$ cat src/rtl/bin2bcd_seq.sv
`default_nettype none
// ============================================================================
// Module      : bin2bcd_seq
// Description : Sequential binary-to-BCD converter (shift-and-add-3, one bit
//               per clock) with start/busy/done handshake and overflow flag.
// Revision    : 1.0 - initial release
// ============================================================================
module bin2bcd_seq #(
    parameter int W      = 8,
    parameter int DIGITS = 3
) (
    input  logic                clk,
    input  logic                reset,
    input  logic                start,
    input  logic [W-1:0]        bin,
    output logic                busy,
    output logic                done,
    output logic [4*DIGITS-1:0] bcd,
    output logic                overflow
);
    localparam int c_BCD_W = 4 * DIGITS;
    localparam int c_CNT_W = $clog2(W + 1);

    typedef enum logic [0:0] {
        S_IDLE = 1'b0,
        S_CONV = 1'b1
    } state_t;

    state_t               r_state;
    state_t               w_next;
    logic [W-1:0]         r_shift;
    logic [c_BCD_W-1:0]   r_work;
    logic [c_BCD_W-1:0]   r_bcd;
    logic [c_BCD_W-1:0]   w_adj;
    logic [c_BCD_W-1:0]   w_work_next;
    logic [c_CNT_W-1:0]   r_count;
    logic                 r_ovf_acc;
    logic                 r_done;
    logic                 r_overflow;
    logic                 w_bit_out;
    logic                 w_last;

    // Digits >= 5 get +3 so the following left shift carries into the next digit.
    generate
        for (genvar i = 0; i < DIGITS; i++) begin : g_digit
            assign w_adj[4*i +: 4] = (r_work[4*i +: 4] >= 4'd5) ?
                                     (r_work[4*i +: 4] + 4'd3) : r_work[4*i +: 4];
        end
    endgenerate

    assign w_work_next = {w_adj[c_BCD_W-2:0], r_shift[W-1]};
    assign w_bit_out   = w_adj[c_BCD_W-1];
    assign w_last      = (r_state == S_CONV) && (r_count == c_CNT_W'(1));

    always_ff @(posedge clk or posedge reset) begin
        if (reset) begin
            r_state <= S_IDLE;
        end else begin
            r_state <= w_next;
        end
    end

    always_comb begin
        w_next = r_state;
        case (r_state)
            S_IDLE:  if (start) w_next = S_CONV;
            S_CONV:  if (w_last) w_next = S_IDLE;
            default: w_next = S_IDLE;
        endcase
    end

    always_ff @(posedge clk or posedge reset) begin
        if (reset) begin
            r_shift    <= '0;
            r_work     <= '0;
            r_count    <= '0;
            r_ovf_acc  <= 1'b0;
            r_bcd      <= '0;
            r_overflow <= 1'b0;
            r_done     <= 1'b0;
        end else begin
            r_done <= 1'b0;
            case (r_state)
                S_IDLE: begin
                    if (start) begin
                        r_shift   <= bin;
                        r_work    <= '0;
                        r_ovf_acc <= 1'b0;
                        r_count   <= c_CNT_W'(W);
                    end
                end
                S_CONV: begin
                    r_work    <= w_work_next;
                    r_shift   <= r_shift << 1;
                    r_ovf_acc <= r_ovf_acc | w_bit_out;
                    r_count   <= r_count - c_CNT_W'(1);
                    // Results are only published on the final shift so they hold
                    // their previous value throughout a conversion.
                    if (w_last) begin
                        r_bcd      <= w_work_next;
                        r_overflow <= r_ovf_acc | w_bit_out;
                        r_done     <= 1'b1;
                    end
                end
                default: ;
            endcase
        end
    end

    assign busy     = (r_state == S_CONV);
    assign done     = r_done;
    assign bcd      = r_bcd;
    assign overflow = r_overflow;

endmodule
`default_nettype wire

$ cat config.mk
export PLATFORM = ihp-sg13g2
export DESIGN_NAME = bin2bcd_seq
export DESIGN_NICKNAME = d
export VERILOG_FILES = /design/src/rtl/bin2bcd_seq.sv
export SDC_FILE = /design/constraint.sdc
export NUM_CORES = 1
export LEC_CHECK = 0
export ABC_AREA = 1
export BUFFER_PORTS_ARGS = -buffer_cell sg13g2_buf_2
export CAP_MARGIN = 30
export CORE_MARGIN = 18
export CORE_UTILIZATION = 52
export CTS_BUF_LIST = sg13g2_buf_8
export CTS_CLUSTER_DIAMETER = 120
export DETAILED_ROUTE_END_ITERATION = 8
export PLACE_DENSITY = 0.78
export SLEW_MARGIN = 5
export SYNTH_ARGS = -nofsm -noshare
export SYNTH_HDL_FRONTEND = slang
export SYNTH_SLANG_ARGS = --single-unit
$ cat constraint.sdc
create_clock -name clk -period 1 [get_ports clk]
set_input_delay 0.15 -clock clk [delete_from_list [all_inputs] [get_ports clk]]
set_output_delay 0.15 -clock clk [all_outputs]
set_load 0.005 [all_outputs]
==> impl_summary.md, run 1 <==
Yosys
By area, the combinational part of the netlist is dominated by simple AND/OR/NAND/NOR gates. In this run the mean area of a mapped cell was 16.8 um2. Of the post-synthesis cell area, the part taken by muxes is 0.0279. For this run, the register share of the synthesized area comes to 0.602. The number of instances in the synthesized netlist is 194. Of the total synthesized cell area, the portion taken by XOR and XNOR cells is 0.0223.

For this run, the number of Yosys warnings is 1. The number of distinct standard cells referenced by the synthesized netlist is 19. The summed instance area of the synthesized netlist is 3260 um2. Counting every net in the synthesized netlist gives 205.

Counting flops and latches in the post-synthesis netlist gives 40. The compound-cell area share of the yosys netlist is 0.106. Of the total synthesized cell area, the portion taken by AND, OR, NAND and NOR gates is 0.175.

Place
The HPWL after detailed placement is 3890 um. The total cell area at the placement stage is 3590 um2. The global placer's final weighted congestion is 0.477. The port buffer count is 25.

Timing
The maximum clock skew at final layout is 0.00241 ns. The final-layout worst hold slack is 0.158 ns. The number of hold violations in the final report was 0. After layout, the minimum clock period comes to 0.900 ns. The relative slew slack is 0.919. In the final timing run, aggregate negative setup slack is 0 ns. For the pin with the worst max-slew slack, the measured transition is 0.204 ns.

Setup violations remaining at the end of the flow were counted as 0. Setup repair after global routing left no endpoint under its margin. The number of max-fanout violations in the final report is 0. The fraction of the cycle the final worst path needs is 0.900. Timing would allow up to 1110 MHz.

The count of final max-slew check failures is 0.

Critical path
The kind of critical path is reg2reg. The critical path startpoint category is a flop. The worst setup path is captured at a flop. For the worst setup path, the data required time is 1.05 ns. The largest fanout of any net on the critical path is 7.

The worst path arrival time is 0.95 ns.

Power
The worst voltage drop across the vdd grid is 21.3 mV. Dividing total power by cell area gives a power density of 1600 nW/um2. For this design the static power due to leakage is 157 nW.

Drt
After detailed routing, the Metal4 layer carries 56 um of wire. After detailed routing, the average wire length per cell comes to 21.0 um. The Metal3 layer wire length in the routed design is 2390 um. In this run, the number of DRC markers left after iteration 0 of detailed routing was 88. The first TritonRoute pass finished after 4 iterations. The total wirelength of the detailed-routed design is 5000 um.

For this block, the via count after detailed routing is 1329. The DRC violation count after routing is 0. The count of nets left with antenna violations after detail routing is 0. For this block, wires on Metal2 add up to 2560 um. In the routed layout, each cell is associated on average with a via count of 5.58.

Layout
The count of nets after finishing is 251. The fraction of layout instances using a drive strength above 1 is 0.214. Leaving out fill and tap cells, the most frequent cell in the layout is sg13g2_nand2_1. The number of antenna diodes in the final layout is 0. The filler cells instantiated in the layout total 306.

Once layout is done, the placed cells without fillers occupy 3810 um2. The area growth from synthesis to layout is 17.0%. The top cell types in the final layout, fill and taps aside, are sg13g2_nand2_1, sg13g2_dfrbpq_1, sg13g2_buf_2, sg13g2_inv_1, sg13g2_o21ai_1. Measured on the finished design, the core utilization comes to 0.640.

Clocking
The CTS tree is done. Clock-pin slew was measured on the worst setup and hold paths at 0.03 ns. The clock insertion delay at the later pin of the skew report is 0.17 ns. The CTS sink count is 40. Post-CTS timing repair inserted 0 buffers for setup.

The tree is rooted in a sg13g2_buf_8. The post-cts repair resize count is 1. The count of hold-fix buffers inserted at cts is 0. The worst-case clock buffer depth is 2. The clock buffer count from CTS is 9.

In this run the number of H-tree levels came out at 3.

Outcome
The flow ran to the end, and the final reports show no timing, DRC or antenna violations.

Min path
The worst hold path class is in2reg.

Floorplan
The well-tap cell count is 0. In this run the count of I/O pins placed on the die edge is 26. The core area is 5950 um2. The die boundary height is 115 um. In this run the core area contains 20 standard-cell rows. The initial standard-cell utilization of the core is 0.547. The width of the die is 115 um.

The floorplan step defined a die boundary enclosing 13300 um2.

Global route
The number of global-route vias before repair is 1432. The global route total overflow is 0. Across every metal layer, demand over resource in global routing totals 0.0584. The wire length of the first global-routing pass is 8360 um. The largest net degree at the start of global routing is 9. The initial antenna violation count is 0.

Job
The number of maximum-capacitance violations is 0.
## stage by stage
| step | worst slack (ns) | total power, mW | instances |
|---|---|---|---|
| after floorplan | 0.127 | 4.51 | 194 |
| after global placement | 0.109 | 5.01 | 229 |
| after detailed placement | 0.0664 | 5.07 | 229 |
| after CTS | 0.0324 | 6.14 | 238 |
| after global routing | 0.00563 | 6.50 | 238 |
| final | 0.100 | 6.09 | 238 |
## worst paths after layout
path                            startpoint          to  slack, ns  depth (start not counted)
max in group asynchronous            reset      bcd[5]       0.44                          4
worst min-delay path                bin[0]  r_shift[0]       0.16                          3
worst min register to register     bcd[10]     bcd[10]       0.29                          2
min in group asynchronous            reset  r_shift[6]       0.27                          2
worst max-delay path            r_count[0]     bcd[11]       0.10                          4
worst max register to register  r_count[0]     bcd[11]       0.10                          4
## report_power, final
group          switching (mW)  total (mW)  internal [mW]
Combinational           0.921        1.63          0.706
Clock                   0.391        1.05          0.659
Sequential              0.248        3.41           3.17
## layout make-up
type                            count  area (um2)  share of cell area
Sequential cell                    40        1960               0.515
Clock buffer                        9         212              0.0557
Inverter                           28         161              0.0424
Timing Repair Buffer               41         396               0.104
Multi-Input combinational cell    120        1080               0.283
## routing by layer
metal   part of all wire  global-route usage  vias to the layer above
Metal1                 -                   -                      745
Metal2              0.51               0.144                      570
Metal3              0.48              0.0953                       14
Metal4             0.011                   0                        0
Metal5                 0                   0                        -
## worst max-delay path, stage by stage, from the launching register on
cell,delay (ns)
sg13g2_dfrbpq_1,0.22
sg13g2_nand2_1,0.09
sg13g2_nor4_2,0.14
sg13g2_buf_2,0.17
sg13g2_mux2_1,0.17
## cell families (layout without fill, tap and decap cells)
kind of cell,count (synthesis),in the layout
buffers and inverters,34,78
xor gates and xnor gates,5,5
DFF,40,40
muxes,5,5
AOI/OAI and AO/OA,37,37
and+or+nand+nor,73,73
## synthesized netlist by cell type (all sizes together)
library cell	count	area [um2]
a22oi	6	65.1
mux2	5	90.7
inv	28	160
a21oi	10	90.7
nand3b	2	25.4
nor3	1	9.07
xnor2	5	72.6
nand2	55	399
nor2	9	68.9
dfrbpq	40	1960
o21ai	21	191
buf	6	56.2
nand3	4	36.3
nor4	1	21.8
nand2b	1	9.07
## registers in the layout, summed over array words and instances (netlist names)
| register | flops |
|---|---|
| bcd | 12 |
| r_work | 12 |
| r_shift | 8 |
| r_count | 4 |
| busy | 1 |
| done | 1 |
| overflow | 1 |
| r_ovf_acc | 1 |
Power figures use the tool's default switching activity.
==> run 2: changes to the inputs <==
--- a/config.mk
+++ b/config.mk
@@ -13,7 +13,7 @@
 export CTS_BUF_LIST = sg13g2_buf_8
 export CTS_CLUSTER_DIAMETER = 120
 export DETAILED_ROUTE_END_ITERATION = 8
-export PLACE_DENSITY = 0.78
+export PLACE_DENSITY_LB_ADDON = 0.25
 export SLEW_MARGIN = 5
 export SYNTH_ARGS = -nofsm -noshare
 export SYNTH_HDL_FRONTEND = slang
==> run 2 against run 1 <==
Compared with the run above: clock power about the same; worst hold slack got worse by 0.0078 ns; fmax down 4.1%; via count grew 7.4%; sequential share of layout area fell by 0.076 points; total power grew 1.3%; non-clock buffer count grew 4; critical path depth up 1; routed wire length up 6.5%; design area rose by 0.33%; critical endpoint unchanged; largest power group unchanged.
==> impl_summary.md, run 2 (synthesis gave the netlist of run 1 again) <==
Place
The instance count after placement with tap cells included is 231 (was 229). The pre-CTS setup slack is 0.0230 ns (was 0.0664 ns). The port buffer count came to 25 (unchanged). The HPWL reported at the end of detailed placement is 4070 um (was 3890 um). The global placer's final weighted congestion was 0.489 (was 0.477).

Clocking
The register clock-pin slew on the reported worst setup and hold paths is 0.03 ns (about the same). The worst-case clock buffer depth is 2 (unchanged). The CTS tree is done (unchanged). The CTS sink count is 40 (unchanged). The count of hold-fix buffers inserted at cts was 0 (unchanged).

The master cell of the clock root buffer is sg13g2_buf_8 (unchanged). The clock buffer count from CTS is 9 (unchanged). The clock insertion delay at the later pin of the skew report is 0.17 ns (about the same).

The number of H-tree levels is 3 (unchanged).

Critical path
The capturing element of the worst setup path is bcd[11] (unchanged). The endpoint class of the critical path is a flop (unchanged). The flop-to-flop setup slack is 0.06 ns (was 0.10 ns). The depth of the worst register-to-register path is 5 (was 4). The kind of critical path is reg2reg (unchanged).

The endpoint of the most critical register-to-register path is bcd[11] (unchanged). The reg-to-reg critical path startpoint is r_count[1] (was r_count[0]). The startpoint of the most critical setup path was r_count[1] (was r_count[0]). The worst path arrival time is 0.99 ns (was 0.95 ns). The data required time at the worst endpoint came to 1.05 ns (about the same). The critical path startpoint category is a flop (unchanged). The largest fanout of any net on the critical path is 7 (unchanged).

Floorplan
The well-tap cell count is 0 (unchanged). The number of cell rows came to 20 (unchanged). The core area is 5950 um2 (unchanged).

The number of primary I/O pins is 26 (unchanged). The die boundary height is 115 um (unchanged). The die area is 13300 um2 (unchanged). The width of the die is 115 um (unchanged). The initial standard-cell utilization of the core is 0.547 (unchanged).

Drt
The DRC violation count after routing was 0 (unchanged). The number of violations reported at the end of detailed-routing iteration 0 was 94 (was 88). The wire length per cell is 22.0 um (was 21.0 um). The detailed-route vias per instance is 5.90 (was 5.58).

The count of nets left with antenna violations after detail routing is 0 (unchanged). The total wirelength of the detailed-routed design came to 5330 um (was 5000 um). The total iterations of the first detailed-routing run is 4 (unchanged). The number of vias after detailed routing was 1427 (was 1329).

Timing
The relative slew slack is 0.914 (was 0.919). The final-layout worst hold slack is 0.151 ns (was 0.158 ns). The fraction of the cycle the final worst path needs is 0.938 (was 0.900). The transition time at the pin with the least slew margin is 0.215 ns (was 0.204 ns). The setup slack of the critical path after layout is 0.0617 ns (was 0.100 ns).

The final setup violation count came to 0 (unchanged). The number of hold violations in the final report is 0 (unchanged). The number of max-fanout violations in the final report is 0 (unchanged). The final critical-path required period came to 0.938 ns (was 0.900 ns). The count of final max-slew check failures is 0 (unchanged). The maximum clock skew at final layout is 0.00254 ns (was 0.00241 ns). The fmax was 1070 MHz (was 1110 MHz).

Layout
The number of antenna diodes was 0 (unchanged). Commonest cells after routing, fill and taps aside: sg13g2_nand2_1, sg13g2_dfrbpq_1, sg13g2_buf_2, sg13g2_inv_1, sg13g2_o21ai_1 (unchanged). The most common library cell in the layout ignoring fill and taps was sg13g2_nand2_1 (unchanged).

The count of nets after finishing was 255 (was 251). The final standard cell count with taps included and fillers excluded is 242 (was 238). The area growth from synthesis to layout came to 17.4% (was 17.0%).

The fraction of layout instances using a drive strength above 1 is 0.219 (was 0.214). The fill cell total of the finished layout is 307 (was 306).

Outcome
Outcome: finished clean (unchanged).

Global route
The global route total overflow came to 0 (unchanged). The initial antenna violation count came to 0 (unchanged). The number of global-route vias before repair is 1478 (was 1432).

The aggregate global-route resource usage is 0.0611 (was 0.0584). The largest net degree at the start of global routing is 9 (unchanged). The wire length of the first global-routing pass came to 8660 um (was 8360 um).

Power
The power per cell area was 1620 nW/um2 (was 1600 nW/um2). The worst voltage drop across the vdd grid is 26.4 mV (was 21.3 mV). The power after layout is 6.17 mW (was 6.09 mW).

The leakage component of the power is 155 nW (was 157 nW).

Job
The number of maximum-capacitance violations is 0 (unchanged).

Min path
The worst hold path class is in2reg (unchanged).
-- run 2: repair_timing --
| action | 4_1_cts | 5_1_grt |
|---|---|---|
| setup endpoints to repair | 0 | 14 |
| endpoints found under the hold margin | 0 | 0 |
| resized for setup | 0 | 14 |
| setup buffers | 0 | 2 |
-- run 2: layout make-up --
class / count / area, um2 / area share
clock buffers: 9 / 212 / 0.0556
inverters: 28 / 165 / 0.0432
multi-input cells: 120 / 1090 / 0.284
flip-flops and latches: 40 / 1960 / 0.514
repair buffers: 45 / 394 / 0.103
-- run 2: metrics by stage --
step | TNS, ns | area [um2] | util
floorplan | 0 | 3260 | -
global placement | 0 | 3560 | 0.598
detailed placement | 0 | 3560 | 0.598
CTS | 0 | 3770 | 0.634
global route | -0.0820 | 3820 | 0.642
finish | 0 | 3820 | 0.642
-- run 2: worst min path at each step --
| stage | start | end | slack (ns) | cells past startpoint |
|---|---|---|---|---|
| 2_1_floorplan | bin[0] | r_shift[0] | 0.25 | 2 |
| 3_5_place_dp | bcd[2] | bcd[2] | 0.29 | 2 |
| 3_3_place_gp | bcd[2] | bcd[2] | 0.28 | 2 |
| 5_1_grt | bin[0] | r_shift[0] | 0.14 | 3 |
| 6_report | bin[0] | r_shift[0] | 0.15 | 3 |
| 4_1_cts | bin[0] | r_shift[0] | 0.14 | 3 |
-- run 2: worst max-delay path: stages, from the launching register on --
cell,delay [ns]
sg13g2_dfrbpq_2,0.19
sg13g2_inv_2,0.04
sg13g2_nand2_2,0.05
sg13g2_nor4_2,0.20
sg13g2_buf_4,0.18
sg13g2_mux2_1,0.16
-- run 2: report_power, final --
part / internal (mW) / switching [mW]
logic: 0.719 / 0.965
clock network: 0.659 / 0.396
registers: 3.17 / 0.260
total: 4.55 / 1.62
-- run 2: layer usage --
layer / track usage / vias up / wire, um
Metal5: 0 / - / 0
Metal2: 0.162 / 648 / 2930
Metal4: 0.00110 / 0 / 141
Metal1: - / 748 / -
Metal3: 0.0897 / 31 / 2250
==> run 3: changes to the inputs <==
--- a/config.mk
+++ b/config.mk
@@ -14,6 +14,7 @@
 export CTS_CLUSTER_DIAMETER = 120
 export DETAILED_ROUTE_END_ITERATION = 8
 export PLACE_DENSITY_LB_ADDON = 0.25
+export REMOVE_ABC_BUFFERS = 1
 export SLEW_MARGIN = 5
 export SYNTH_ARGS = -nofsm -noshare
 export SYNTH_HDL_FRONTEND = slang
==> run 3 against run 2 <==
Compared with the run above: combinational power about the same; clock skew decreased by 0.00057 ns; global-route usage increased by 0.088 points; sequential power about the same; design area increased by 0.43%; critical endpoint unchanged.
==> impl_summary.md, run 3 (synthesis gave the netlist of run 1 again) <==
Timing
The number of max-fanout violations in the final report is 0 (unchanged). The relative slew slack is 0.912 (was 0.914). The count of final max-slew check failures is 0 (unchanged). The transition time at the pin with the least slew margin is 0.221 ns (was 0.215 ns). The maximum clock skew at final layout is 0.00196 ns (was 0.00254 ns). The number of hold violations in the final report was 0 (unchanged).

The fraction of the cycle the final worst path needs came to 0.949 (was 0.938). Setup repair after global routing could not meet its margin everywhere. The final critical-path required period was 0.949 ns (was 0.938 ns). The final setup violation count is 0 (unchanged). The fmax came to 1050 MHz (was 1070 MHz). The setup slack of the critical path after layout is 0.0506 ns (was 0.0617 ns).

Place
The global placer's final weighted congestion came to 0.483 (was 0.489). The HPWL reported at the end of detailed placement is 4150 um (was 4070 um). The port buffer count is 25 (unchanged).

The pre-CTS setup slack is 0.0156 ns (was 0.0230 ns).

Critical path
The endpoint class of the critical path is a flop (unchanged). The data required time at the worst endpoint came to 1.05 ns (about the same). The largest fanout of any net on the critical path came to 5 (was 7).

The kind of critical path is reg2reg (unchanged). The worst path arrival time is 1.00 ns (was 0.99 ns). The critical path startpoint category was a flop (unchanged).

Floorplan
The core area was 5950 um2 (unchanged). The well-tap cell count is 0 (unchanged). The width of the die is 115 um (unchanged). The die boundary height came to 115 um (unchanged). The number of cell rows is 20 (unchanged). The die area is 13300 um2 (unchanged). The initial standard-cell utilization of the core came to 0.547 (unchanged). The number of primary I/O pins is 26 (unchanged).

Min path
The worst hold path class is in2reg (unchanged).

Clocking
The count of hold-fix buffers inserted at cts came to 0 (unchanged). The CTS tree is done (unchanged). The clock buffer count from CTS is 9 (unchanged). The register clock-pin slew on the reported worst setup and hold paths is 0.03 ns (about the same). The CTS sink count is 40 (unchanged). The worst-case clock buffer depth came to 2 (unchanged).

The master cell of the clock root buffer is sg13g2_buf_8 (unchanged). The clock insertion delay at the later pin of the skew report is 0.17 ns (about the same). The number of H-tree levels is 3 (unchanged).

Drt
The wire length per cell is 21.8 um (was 22.0 um). The number of violations reported at the end of detailed-routing iteration 0 is 81 (was 94). The detailed-route vias per instance is 5.78 (was 5.90). The number of vias after detailed routing is 1405 (was 1427). The highest metal layer with signal wires is Metal4 (unchanged). The Metal2 routed wirelength after detailed routing is 2860 um (was 2930 um). The count of nets left with antenna violations after detail routing is 0 (unchanged). The total iterations of the first detailed-routing run was 4 (unchanged). The Metal3 layer wire length in the routed design is 2330 um (was 2250 um). The total wirelength of the detailed-routed design is 5290 um (was 5330 um). The routed length on Metal4 is 101 um (was 141 um). The DRC violation count after routing is 0 (unchanged).

Global route
The number of global-route vias before repair is 1463 (was 1478). The aggregate global-route resource usage came to 0.0620 (was 0.0611). The initial antenna violation count is 0 (unchanged). The global route total overflow is 0 (unchanged). The largest net degree at the start of global routing is 9 (unchanged).

The wire length of the first global-routing pass was 8650 um (was 8660 um).

Power
The leakage component of the power was 158 nW (was 155 nW). The worst voltage drop across the vdd grid is 12.4 mV (was 26.4 mV). The power per cell area is 1600 nW/um2 (was 1620 nW/um2).

Layout
The fill cell total of the finished layout was 290 (was 307). The final core utilization is 0.645 (was 0.642). The number of antenna diodes is 0 (unchanged). The fraction of layout instances using a drive strength above 1 is 0.193 (was 0.219). The count of nets after finishing came to 256 (was 255). Commonest cells after routing, fill and taps aside: sg13g2_nand2_1, sg13g2_dfrbpq_1, sg13g2_buf_2, sg13g2_inv_1, sg13g2_o21ai_1 (unchanged). The most common library cell in the layout ignoring fill and taps is sg13g2_nand2_1 (unchanged).

The area growth from synthesis to layout was 17.9% (was 17.4%).

Outcome
Outcome: finished clean (unchanged).

Job
The number of maximum-capacitance violations is 0 (unchanged).
-- run 3: final cells by class --
type / count / area (um2) / area share
inverter: 28 / 160 / 0.0416
timing repair buffer: 46 / 426 / 0.111
clock buffer: 9 / 212 / 0.0553
sequential: 40 / 1960 / 0.511
multi-input combinational: 120 / 1080 / 0.281
-- run 3: worst max-delay path: stages (launching register included) --
cell and delay (ns):
sg13g2_dfrbpq_1 0.22, sg13g2_nand2_1 0.10, sg13g2_nor4_2 0.16, sg13g2_buf_1 0.18, sg13g2_mux2_1 0.18
-- run 3: worst paths after layout --
check | startpoint | endpoint | slack, ns | cells past startpoint
min in group asynchronous | reset | r_work[0] | 0.32 | 2
worst min-delay path | bin[0] | r_shift[0] | 0.16 | 3
worst max register to register | r_count[0] | bcd[11] | 0.05 | 4
worst max-delay path | r_count[0] | bcd[11] | 0.05 | 4
worst min register to register | bcd[10] | bcd[10] | 0.29 | 2
max in group asynchronous | reset | r_work[11] | 0.39 | 3
-- run 3: through the flow --
stage | power (mW) | instances | area (um2) | hold WS [ns] | TNS (ns)
floorplan | 4.47 | 188 | 3200 | 0.249 | -7.72
global placement | 4.98 | 232 | 3600 | 0.283 | 0
detailed placement | 5.09 | 232 | 3600 | 0.285 | 0
CTS | 6.16 | 241 | 3810 | 0.148 | 0
global route | 6.52 | 243 | 3840 | 0.152 | -0.0403
finish | 6.13 | 243 | 3840 | 0.155 | 0
-- run 3: routing by layer --
layer | vias to the layer above | GRT usage
Metal3 | 27 | 0.0965
Metal2 | 626 | 0.158
Metal4 | 0 | 0.00110
Metal5 | - | 0
Metal1 | 752 | -
-- run 3: repair_timing --
action                     4_1_cts  5_1_grt
gates resized for setup          0        5
setup endpoints to repair        0       18
setup buffers                    0        2
-- run 3: report_power, final --
part	switching [mW]	internal [mW]
clock network	0.389	0.659
logic	0.946	0.712
registers	0.259	3.17
